**config.mk**
```make
export PLATFORM = asap7
export DESIGN_NAME = cnt_gated_sat
export DESIGN_NICKNAME = d
export VERILOG_FILES = /design/src/rtl/cnt_gated_sat.sv
export SDC_FILE = /design/constraint.sdc
export NUM_CORES = 1
export LEC_CHECK = 0
export BUFFER_PORTS_ARGS = -buffer_cell BUFx4_ASAP7_75t_R
export CELL_PAD_IN_SITES_DETAIL_PLACEMENT = 1
export CELL_PAD_IN_SITES_GLOBAL_PLACEMENT = 2
export CORE_MARGIN = 1
export CORE_UTILIZATION = 37
export CORNER = TC
export CTS_CLUSTER_SIZE = 24
export DETAILED_ROUTE_END_ITERATION = 16
export GPL_TIMING_DRIVEN = 0
export PLACE_DENSITY_LB_ADDON = 0.25
export SLEW_MARGIN = 5
export SYNTH_ARGS = -nofsm -noshare
export SYNTH_HDL_FRONTEND = slang
export SYNTH_SLANG_ARGS = --single-unit
```
**constraint.sdc**
```tcl
# times in ps, capacitances in fF
create_clock -name CLK -period 540 [get_ports CLK]
set_input_delay 108 -clock CLK [delete_from_list [all_inputs] [get_ports CLK]]
set_output_delay 108 -clock CLK [all_outputs]
set_load 5 [all_outputs]
```
**src/rtl/cnt_gated_sat.sv**
```systemverilog
// Gated event counter: counts ENABLE while GATE is open, saturates or wraps
// at full scale, and latches the final count/overflow into RESULT at close.
module cnt_gated_sat #(
    parameter int WIDTH = 10,
    parameter int MODE  = 0
) (
    input  logic             CLK,
    input  logic             RESET,
    input  logic             CLEAR,
    input  logic             GATE,
    input  logic             ENABLE,
    output logic [WIDTH-1:0] COUNT,
    output logic             FULL,
    output logic             BUSY,
    output logic [WIDTH-1:0] RESULT,
    output logic             RESULT_FULL,
    output logic             DONE
);

    typedef enum logic {IDLE, RUN} state_t;

    localparam logic [WIDTH-1:0] ALL_ONES = {WIDTH{1'b1}};

    state_t           state_q, state_d;
    logic [WIDTH-1:0] count_d, result_d;
    logic             full_d, rfull_d, done_d;

    always_comb begin
        state_d  = state_q;
        count_d  = COUNT;
        full_d   = FULL;
        result_d = RESULT;
        rfull_d  = RESULT_FULL;
        done_d   = 1'b0;
        case (state_q)
            IDLE: begin
                // The event in the window-start cycle is already counted.
                if (GATE) begin
                    state_d = RUN;
                    full_d  = 1'b0;
                    count_d = {{(WIDTH-1){1'b0}}, ENABLE};
                end
            end
            RUN: begin
                if (!GATE) begin
                    state_d  = IDLE;
                    result_d = COUNT;
                    rfull_d  = FULL;
                    done_d   = 1'b1;
                end else if (ENABLE) begin
                    if (COUNT != ALL_ONES) begin
                        count_d = COUNT + 1'b1;
                    end else begin
                        full_d  = 1'b1;
                        count_d = (MODE == 1) ? '0 : COUNT;
                    end
                end
            end
            default: state_d = IDLE;
        endcase
    end

    always_ff @(posedge CLK) begin
        if (RESET) begin
            state_q     <= IDLE;
            COUNT       <= '0;
            FULL        <= 1'b0;
            RESULT      <= '0;
            RESULT_FULL <= 1'b0;
            DONE        <= 1'b0;
        end else if (CLEAR) begin
            // Aborts any open window; the last result is kept.
            state_q <= IDLE;
            COUNT   <= '0;
            FULL    <= 1'b0;
            DONE    <= 1'b0;
        end else begin
            state_q     <= state_d;
            COUNT       <= count_d;
            FULL        <= full_d;
            RESULT      <= result_d;
            RESULT_FULL <= rfull_d;
            DONE        <= done_d;
        end
    end

    assign BUSY = (state_q == RUN);

endmodule

```
==> run summary, run 1 <==
The first global-routing pass estimated 595 microns of wire. Entering global routing, the biggest net connects 14 pins. The run gives 1020 uV as the worst ir drop on vdd. After layout, the minimum clock period comes to 306 ps. The critical path goes through BUFx2 -> INVx1 -> BUFx4.

The endpoint identified for the worst register-to-register timing path is COUNT[8]$_SDFFE_PP0P_. Routability-driven placement finished with a final weighted congestion of 0.484. Summing internal, switching and leakage power gives 0.0000892 W.

For hold timing, the worst endpoint is FULL$_SDFFE_PP0P_. The final worst-path cycle share came out at 56.6%. H-tree level count: 1. The worst register-to-register path has a setup slack of 291 ps.

TritonCTS built the clock tree. The top cell types in the final layout, fill and taps aside, are 27 x BUFx4, 26 x INVx1, 24 x DFFHQNx1. Across the run, the number of max-cap violations was 0. The run gives 24 as the TritonCTS sink count. Clock tree synthesis selected as its root buffer the cell BUFx2. Global routing used 5.83% of the available tracks across all layers.

For the instance count after placement with tap cells included, the log shows 223. The run finished with clean final reports. 0 antenna diodes ended up in the layout. Synthesis produced a netlist whose cell count is 146. The tools report the total via count in the routed design as 1290. The wire length per cell after detailed routing was 1.58 microns; the total clock buffers created by CTS was 3. In the routed layout, each cell is associated on average with a via count of 5.68. The DRC violation count after routing is 0.

The total setup buffers inserted after CTS came out at 0. Critical path's slowest cell: DFFHQNx1. The tools report the floorplan die area as 80.9 sq um. In this run, synthesis produced a sequential element count of 24. The post-synthesis async set-or-reset flop share works out to 0%. Clock-pin slew was measured on the worst setup and hold paths at 42 ps. Leaving out fill and tap cells, the most frequent cell in the layout is BUFx4. The logs give 78.9% for the worst slew margin relative to its limit and 0 for the post-cts gate resize count. The tools report the sequential cell area fraction in the yosys report as 38.7%.

The worst-case clock buffer depth was 2; the number of buffers inserted by port buffering was 27. The pre-antenna-repair detailed-routing pass consisted of 2 iterations. Cells with a size suffix above 1 make up 42.9% of the layout.

STA classifies the critical path startpoint as a register. The number of placement rows was 25. In the synthesized netlist the dominant register cell turns out to be DFFHQNx1. From left edge to right edge, the die measures 8.99 microns. Once detailed placement completed, the half-perimeter wirelength came to 282 microns.

The run gives 0 as the final max-slew violation count. STA classifies the critical path endpoint as a primary output. The number of warning messages in the yosys log was 1; the cts-stage hold buffer count was 0. The number of different library cells used by synthesis comes to 22.

The floorplan step set the die height to 8.99 microns. The area growth from synthesis to final layout is 25.1%, and the arrival time at the worst endpoint is 198 ps. Global routing finished with a remaining overflow of 0.

The logs give 23.4 nW for the leakage power of the design and 38.5% for the initial core utilization. For the total negative setup slack, the log shows 0 ps. Measured in cells, the most critical reg-to-reg path has a length of 5. For this run, the top clock speed supported by timing is 3.27 GHz. In this design, the stage delay of the slowest critical-path cell is 57 ps. Setup repair after global routing left no endpoint under its margin.

The largest fanout on the critical path works out to 7. Power spread over the standard cell area amounts to 3940 mW/mm^2. The run gives 151 as the net count of the mapped netlist. For the post-layout net count, the log shows 183. The run gives 358 microns as the wire length reported by the detailed router. Clock latency of the later-clocked register in the worst-skew pair: 50 ps. The total area inside the core boundary comes to 47.0 sq um. The final non-filler cell total came out at 227.

The cell area that synthesis handed to floorplanning was 18.1 sq um. By startpoint and endpoint, the worst setup path is classified as reg -> out. At the pin with the least slew margin, the transition time is 67.4 ps.

For the count of endpoints failing setup in the final report, the log shows 0. The tools report the data required time of the worst path as 432 ps. Clock skew on the completed layout was measured at 4.71 ps. In this run the critical register-to-register path is launched from COUNT[2]$_SDFFE_PP0P_. For this design the top-level I/O count stands at 29.

The run gives 1372 as the via count of the first global-routing pass. The tools report the number of DRC violations after detailed-routing iteration 0 as 9. The mean instance size in the synthesized netlist was 0.124 sq um. In this run the worst hold path is classified as reg -> reg. The number of failing hold endpoints at the final stage is 0. Number of stages on the worst hold path: 1.

Final hold slack: 52.4 ps. The number of nets with antenna violations after routing came out at 0. The start point of the worst min-delay path was FULL$_SDFFE_PP0P_.
critical path, delay by kind of cell (launching register included):
kind | cells | cell delay (ps)
flops | 1 | 57
buf+inv | 3 | 90
final cells by class:
type | instances | area (sq um)
buffer | 10 | 0.991
clock buffer | 4 | 0.335
fill | 332 | 24.4
inverter | 26 | 1.14
multi-input combinational | 86 | 8.97
sequential | 24 | 7.00
tap | 50 | 1.46
timing repair buffer | 27 | 2.76
metal layers:
metal | GRT usage, % | routed length [microns] | vias up
M3 | 11.5 | 165 | 49
M6 | 0 | 0 | 0
M2 | 12.9 | 156 | 679
M7 | 0 | 0 | -
M4 | 1.99 | 24 | 17
M1 | - | - | 545
M5 | 1.98 | 11 | 0
stage by stage:
stage	util (%)	setup WS, ps	cell area (sq um)
after floorplan	-	279	18.1
after global placement	47.4	267	22.3
after detailed placement	47.4	265	22.3
after CTS	48.2	233	22.6
after global routing	48.2	227	22.6
final	48.2	234	22.6
how the worst max path moves through the flow:
stage	from	endpoint	slack, ps
5_1_grt	BUSY$_SDFF_PP0_	BUSY	227
2_1_floorplan	GATE	COUNT[3]$_SDFFE_PP0P_	279
3_3_place_gp	ENABLE	COUNT[3]$_SDFFE_PP0P_	267
3_5_place_dp	ENABLE	COUNT[3]$_SDFFE_PP0P_	265
4_1_cts	BUSY$_SDFF_PP0_	BUSY	233
6_report	BUSY$_SDFF_PP0_	BUSY	234
synthesized netlist by cell type, types with 2 or more instances:
library cell / instances / share of area (%)
NAND2x1: 13 / 6.3
OR4x1: 4 / 2.3
OA211x2: 12 / 7.7
OR4x2: 2 / 1.3
INVx1: 26 / 6.3
OAI21x1: 4 / 2.6
AOI21x1: 9 / 5.8
OA21x2: 3 / 1.7
OR5x2: 3 / 2.2
BUFx6f: 3 / 2.4
OR3x1: 6 / 2.9
NOR2x1: 4 / 1.9
OR2x2: 9 / 4.4
DFFHQNx1: 24 / 39
BUFx2: 6 / 2.4
AND2x2: 3 / 1.5
AO21x1: 10 / 4.8
sequential cells by signal, indices dropped and copies added (netlist names):
register,cells
COUNT,10
FULL,1
DONE,1
RESULT_FULL,1
BUSY,1
RESULT,10
where the power goes:
group	switching, W	internal (W)	total, W
clock network	0.0000163	0.00000914	0.0000255
logic	0.00000590	0.00000438	0.0000103
registers	0.000000328	0.0000531	0.0000534
total	0.0000226	0.0000666	0.0000892
logic make-up after synthesis:
logic type             count (synthesis)  share of synthesized area (%)
AO/OA/AOI/OAI                         40                           25.1
XOR/XNOR                               1                          0.886
buffers and inverters                 36                           11.8
flip-flops                            24                           38.7
AND/OR/NAND/NOR                       45                           23.5
No activity file was read; power rests on OpenSTA's default activity.
==> inputs of run 2 (changes only) <==
Settings changed: CORE_UTILIZATION 37 to 31.
Clock period 540 ps to 250 ps, I/O delays scaled along.
==> run 2 against run 1 <==
Worst hold slack got worse by 36 ps; core utilization decreased by 5.9 points; register-to-register slack got worse by 280 ps; die area increased by 15%; sequential cell count unchanged; count of clock-buffer cells in the layout decreased by 1; total power increased by 110%; via count increased by 7.0%; combinational power increased by 120%; worst setup slack got worse by 230 ps; non-clock buffer count increased by 4; sequential share of layout area decreased by 0.73 points; critical path type is now reg -> reg; largest cell class unchanged; largest power group unchanged.
==> run summary, run 2 (synthesized netlist as in run 1, its figures left out) <==
Count of endpoints failing setup in the final report: 0. The number of DRC violations after detailed-routing iteration 0 was 43; the worst slew margin relative to its limit was 78.3%. In this run the critical register-to-register path is launched from COUNT[3]$_SDFFE_PP0P_. During placement, the flow inserted port buffers numbering 27. The wire-length estimate of the detail-placed layout is 289 microns. In the final layout, the share of cells above drive strength 1 is 45.9%. The tools report the start point of the critical path as COUNT[3]$_SDFFE_PP0P_. The clock input transition at the sequential cells of the worst setup and hold paths was 42 ps. Sum of M4 wire segment lengths after detailed routing: 23 microns. TritonCTS built the clock tree.

Wire length of the first global-routing pass: 622 microns. Data on the critical path is required at its endpoint by 285 ps. The minimum setup slack in the final design is 6.43 ps. Hold timing on the final database bottoms out at a slack of 16.1 ps. The total negative setup slack came out at 0 ps. Relative to the synthesized area, the layout overhead comes to 28.7%. The cell sitting at the root of the clock tree is a BUFx2.

The run gives 188 as the post-layout net count. The horizontal extent of the die works out to 9.64 microns. The routed design has 392 microns of wire. Once detail routing completed, the nets flagged for antenna violations numbered 0. The floorplan die area was 92.9 sq um; the setup clock skew after layout was 5.18 ps. The run gives 2 as the worst-case clock buffer depth. The tools report the type of origin of the critical path as a register. The detailed router put a total of 163 microns of wire on M2. In the finished design, the share of the clock period the worst path needs comes to 97.4%. For the worst-skew pair, the clock arrives at the later sink with an insertion delay of 49 ps.

For the pin count of the biggest net entering global routing, the log shows 13. The worst setup path is captured at a register. Timing analysis after detailed placement gives a worst setup slack of 5.40 ps. For this configuration, the core starts out at a cell density of 32.8%.

The final max-slew violation count was 0. For this design, the CTS-stage hold fixing added 0 buffers. The floorplan step defined a core boundary enclosing 55.1 sq um. The critical path is of the reg -> reg type. For this run, the share of the core covered by cells in the final layout is 42.2%. The largest registers in the layout are COUNT: 10 flops, RESULT: 10 flops.

The analysis attributes to cell leakage a power of 24.4 nW. The library cells used most frequently in the layout, excluding fill and tap cells, are 27 x BUFx4, 25 x INVx1, 22 x DFFHQNx1. The slew at the pin closest to its max-slew limit was 69.4 ps; the post-detailed-route via-to-cell ratio was 5.87. The flow ran to the end, and the final reports show no timing, DRC or antenna violations. The upper clock frequency limit came out at 4.11 GHz. The TritonCTS sink count was 24; the total clock buffers created by CTS was 3. The total inserted antenna cells is 0. The run gives 1363 as the via count of the first global-routing pass.

The filler cells instantiated in the layout total 366. In this run the worst hold path is classified as in -> reg. The total overflow left after global routing is 0. The uppermost layer routed is M5. For this design the top-level I/O count stands at 29. The library cell used most frequently in the layout, excluding fill and tap cells, is BUFx4.

Number of placement rows: 27. At the worst endpoint, the arrival time is 279 ps. For the H-tree level count, the log shows 1. The total via count in the routed design was 1380. The number of detailed-route iterations in the first pass was 2; the die span in y was 9.64 microns.

The detailed-routed wire length on M3 was 188 microns; the worst ir drop on vdd was 1700 uV. Largest fanout on the critical path: 9. For the finished layout, the period the worst path requires is 244 ps. For this design the ratio of total power to cell area is 7930 mW/mm^2.

The start point of the worst min-delay path is GATE. The DRC violation count after routing was 0. After layout, the design draws a total of 0.000185 W.

The weighted congestion reported at the end of routability-driven placement is 0.491. The wire length per cell after detailed routing works out to 1.67 microns. Setup repair after global routing left no endpoint under its margin.

In the global route stage, overall resource usage came out at 5.40%. The tool flagged a number of max-cap violations equal to 0. The number of failing hold endpoints at the final stage is 0.
run 2: changes by cell type in the layout (fill, tap and decap cells not counted):
cell	change
BUFx3	+4
BUFx4f	-2
BUFx6f	+1
DFFHQNx1	-2
DFFHQNx2	+2
INVx1	-1
INVx2	+1
OA31x2	+1
run 2: repair_timing:
action	CTS	global route
resized for setup	1	3
gates cloned	0	1
pin swaps	0	2
setup buffers	2	2
setup endpoints to repair	5	8
run 2: worst paths after layout:
check,endpoint,slack (ps),depth (start not counted)
setup / recovery,FULL$_SDFFE_PP0P_,6,5
hold / removal,BUSY$_SDFF_PP0_,16,2
setup reg to reg,FULL$_SDFFE_PP0P_,6,5
hold reg to reg,FULL$_SDFFE_PP0P_,53,1
run 2: cell type report:
class	instances	area (sq um)	share of cell area [%]
timing repair buffer	31	3.11	13.3
buffer	10	1.02	4.38
tap	54	1.57	6.76
clock buffer	3	0.219	0.939
sequential	24	7.03	30.2
inverter	26	1.15	4.95
multi-input combinational	87	9.19	39.4
run 2: critical path: stages (launching register included):
cell	delay (ps)
DFFHQNx1	78
OR4x1	47
BUFx6f	24
OR2x2	26
OR4x1	40
AOI21x1	13
run 2: through the flow:
stage,instance area [sq um],instances
after floorplan,18.1,146
after global placement,22.4,227
after detailed placement,22.4,227
after CTS,22.8,232
after global routing,23.3,235
final,23.3,235
run 2: routing by layer:
layer  global-route usage [%]  vias up
M7                          0        -
M6                          0        0
M5                       1.99        0
M4                       1.90       20
M3                       10.9       50
M2                       11.5      753
M1                          -      557
run 2: where the power goes:
part           switching, W  leakage [nW]  internal (W)
Sequential      0.000000706          5.38      0.000115
Combinational     0.0000131          18.8    0.00000992
Clock             0.0000336         0.205     0.0000126
Total             0.0000475          24.4      0.000137
==> inputs of run 3 (changes only) <==
Settings changed: REMOVE_ABC_BUFFERS set to 1.
==> run 3 against run 2 <==
Sequential power about the same; count of clock-buffer cells in the layout unchanged; clock skew about the same; critical endpoint is now COUNT[8]$_SDFFE_PP0P_; non-clock buffer count up 2; via count down 1.7%; register-to-register slack about the same; clock power up 3%; first-iteration DRC count down 81%; worst setup slack worse by 0.39 ps; fmax down 0.16%.
==> run summary, run 3 (synthesized netlist as in run 1, its figures left out) <==
The area growth from synthesis to layout is 28.2%. Data on the critical path arrives at its endpoint at 280 ps. No sink is reached through more buffers than the 2 on the longest clock path. The post-detailed-route via-to-cell ratio is 5.75, and the pin count of the biggest net entering global routing is 13. The core region is 55.1 sq um. TritonCTS built the clock tree. Summed over all cells, the static leakage comes to 24.8 nW. Clock skew on the completed layout was measured at 5.21 ps. The critical path's slowest cell is DFFHQNx2.

The wire length reported by the detailed router was 384 microns; the final hold slack was 28.7 ps. The run gives 379 as the number of inserted filler cells in the final layout. The maximum cell stage delay along the critical path was 80 ps; the number of placement rows was 27.

The minimum clock period after layout came out at 244 ps. The logs give 0 for the number of nets with antenna violations after routing and 0 for the number of max-cap violations. The gate family responsible for the most delay along the worst path is simple AND/OR/NAND/NOR gates. Number of detailed-route iterations in the first pass: 3. The horizontal extent of the die is 9.64 microns, and the minimum setup slack in the final design is 6.04 ps.

Buffers inserted during clock tree synthesis total 3. The number of hold buffers added after CTS was 0. The leftover overflow at the end of global routing was 0.

For the TritonCTS sink count, the log shows 24. Leaving out fill and tap cells, the most frequent cell in the layout is BUFx4. The later pin in the worst-skew pair is clocked with a latency of 50 ps. The run gives 1310 as the via count of the first global-routing pass.

Across the VDD grid, the largest voltage drop is 1650 uV. Dividing total power by cell area gives a power density of 7990 mW/mm^2. Kind of critical path: reg -> reg.

The largest registers in the layout are COUNT: 10 flops, RESULT: 10 flops. The tools report the number of failing hold endpoints at the final stage as 0. STA classifies the critical path startpoint as a register. Walking the worst path, the cells encountered are OR4x2 -> OA31x2 -> OR2x2 -> AOI21x1. The first global-routing pass estimated 595 microns of wire.

The run gives 4.10 GHz as the upper clock frequency limit. The run gives -23.0 ps as the pre-CTS setup slack. The top cell types in the final layout, fill and taps aside, are 28 x BUFx4, 26 x INVx1, 20 x DFFHQNx1.

After detailed routing, the number of remaining DRC violations is 0. The number of antenna diodes in the final layout is 0. For this block, the via count after detailed routing is 1357.

During placement, the flow inserted port buffers numbering 28. The logs give 1 for the H-tree level count and 32.8% for the initial core utilization. At the worst endpoint, the required time is 286 ps. Setup repair after global routing left no endpoint under its margin. The worst path uses 97.6% of the clock period. The die is 9.64 microns tall.

The flow ran to the end, and the final reports show no timing, DRC or antenna violations. Routability-driven placement finished with a final weighted congestion of 0.482. For the total routing usage reported by global routing, the log shows 5.24%. The post-layout net count is 189, and the clock input transition at the sequential cells of the worst setup and hold paths is 43 ps. Headroom to the max-slew limit came out at 69.5%. The die covers 92.9 sq um.

For this design the top-level I/O count stands at 29. Detailed placement finished with a half-perimeter wire length of 271 microns. Setup violations remaining at the end of the flow were counted as 0.

Fraction of layout instances using a drive strength above 1: 47.3%. The final max-slew violation count is 0, and the slew at the pin closest to its max-slew limit is 97.6 ps. The worst setup path is captured at a register. The number of DRC violations after detailed-routing iteration 0 is 8.

Buffering stage count on the worst path with inverters included: 0. The tightest min-delay check is of the in -> reg type. The tools report the cell at the root of the clock tree as BUFx2. In this run the worst path has a maximum fanout of 9. The wire length per cell after detailed routing works out to 1.63 microns.
==> run 3: cell count changes in the layout (fill, tap and decap cells not counted), sizes merged <==
cell  delta
BUF      +2
OA31     -1
==> run 3: power by group <==
part / internal [W] / switching, W
clock: 0.0000126 / 0.0000351
combinational: 0.00000923 / 0.0000126
sequential: 0.000115 / 0.000000973
==> run 3: final timing paths <==
check                   startpoint               endpoint  slack (ps)  depth (start not counted)
min                          RESET  COUNT[0]$_SDFFE_PP0P_          29                          3
min reg2reg      FULL$_SDFFE_PP0P_      FULL$_SDFFE_PP0P_          52                          1
max          COUNT[2]$_SDFFE_PP0P_  COUNT[8]$_SDFFE_PP0P_           6                          4
max reg2reg  COUNT[2]$_SDFFE_PP0P_  COUNT[8]$_SDFFE_PP0P_           6                          4
==> run 3: repair_timing <==
| item | 4_1_cts | 5_1_grt |
|---|---|---|
| resized for setup | 5 | 0 |
| setup buffers | 8 | 7 |
| endpoints found under the setup margin | 21 | 8 |
| pin swaps | 0 | 1 |
==> run 3: worst reg2reg max path: cells and delay by family, from the launching register on <==
kind             cells  stage delay (ps)
flip-flops           1               80
AO/OA/AOI/OAI        2               55
AND/OR/NAND/NOR      2               96
==> run 3: final cells by class <==
| type | count | area (sq um) | share of cell area [%] |
|---|---|---|---|
| Tap cell | 54 | 1.57 | 6.79 |
| Clock buffer | 3 | 0.219 | 0.943 |
| Sequential cell | 24 | 7.06 | 30.4 |
| Inverter | 26 | 1.14 | 4.90 |
| Timing Repair Buffer | 43 | 4.23 | 18.2 |
| Multi-Input combinational cell | 86 | 8.98 | 38.7 |
==> run 3: layer usage <==
layer	GRT usage [%]	routed length, microns
M6	0	0
M2	10.9	159
M3	10.4	184
M4	2.17	27
M5	2.13	13
M7	0	0
==> run 3: stage by stage <==
stage	TNS [ps]	cells	area (sq um)	power (W)	utilization, %
after floorplan	-1.61	136	17.1	0.000134	-
after global placement	-202	218	21.5	0.000141	39.1
after detailed placement	-244	218	21.5	0.000142	39.1
after CTS	0	229	22.6	0.000186	41.0
after global routing	0	236	23.2	0.000191	42.1
final	0	236	23.2	0.000185	42.1
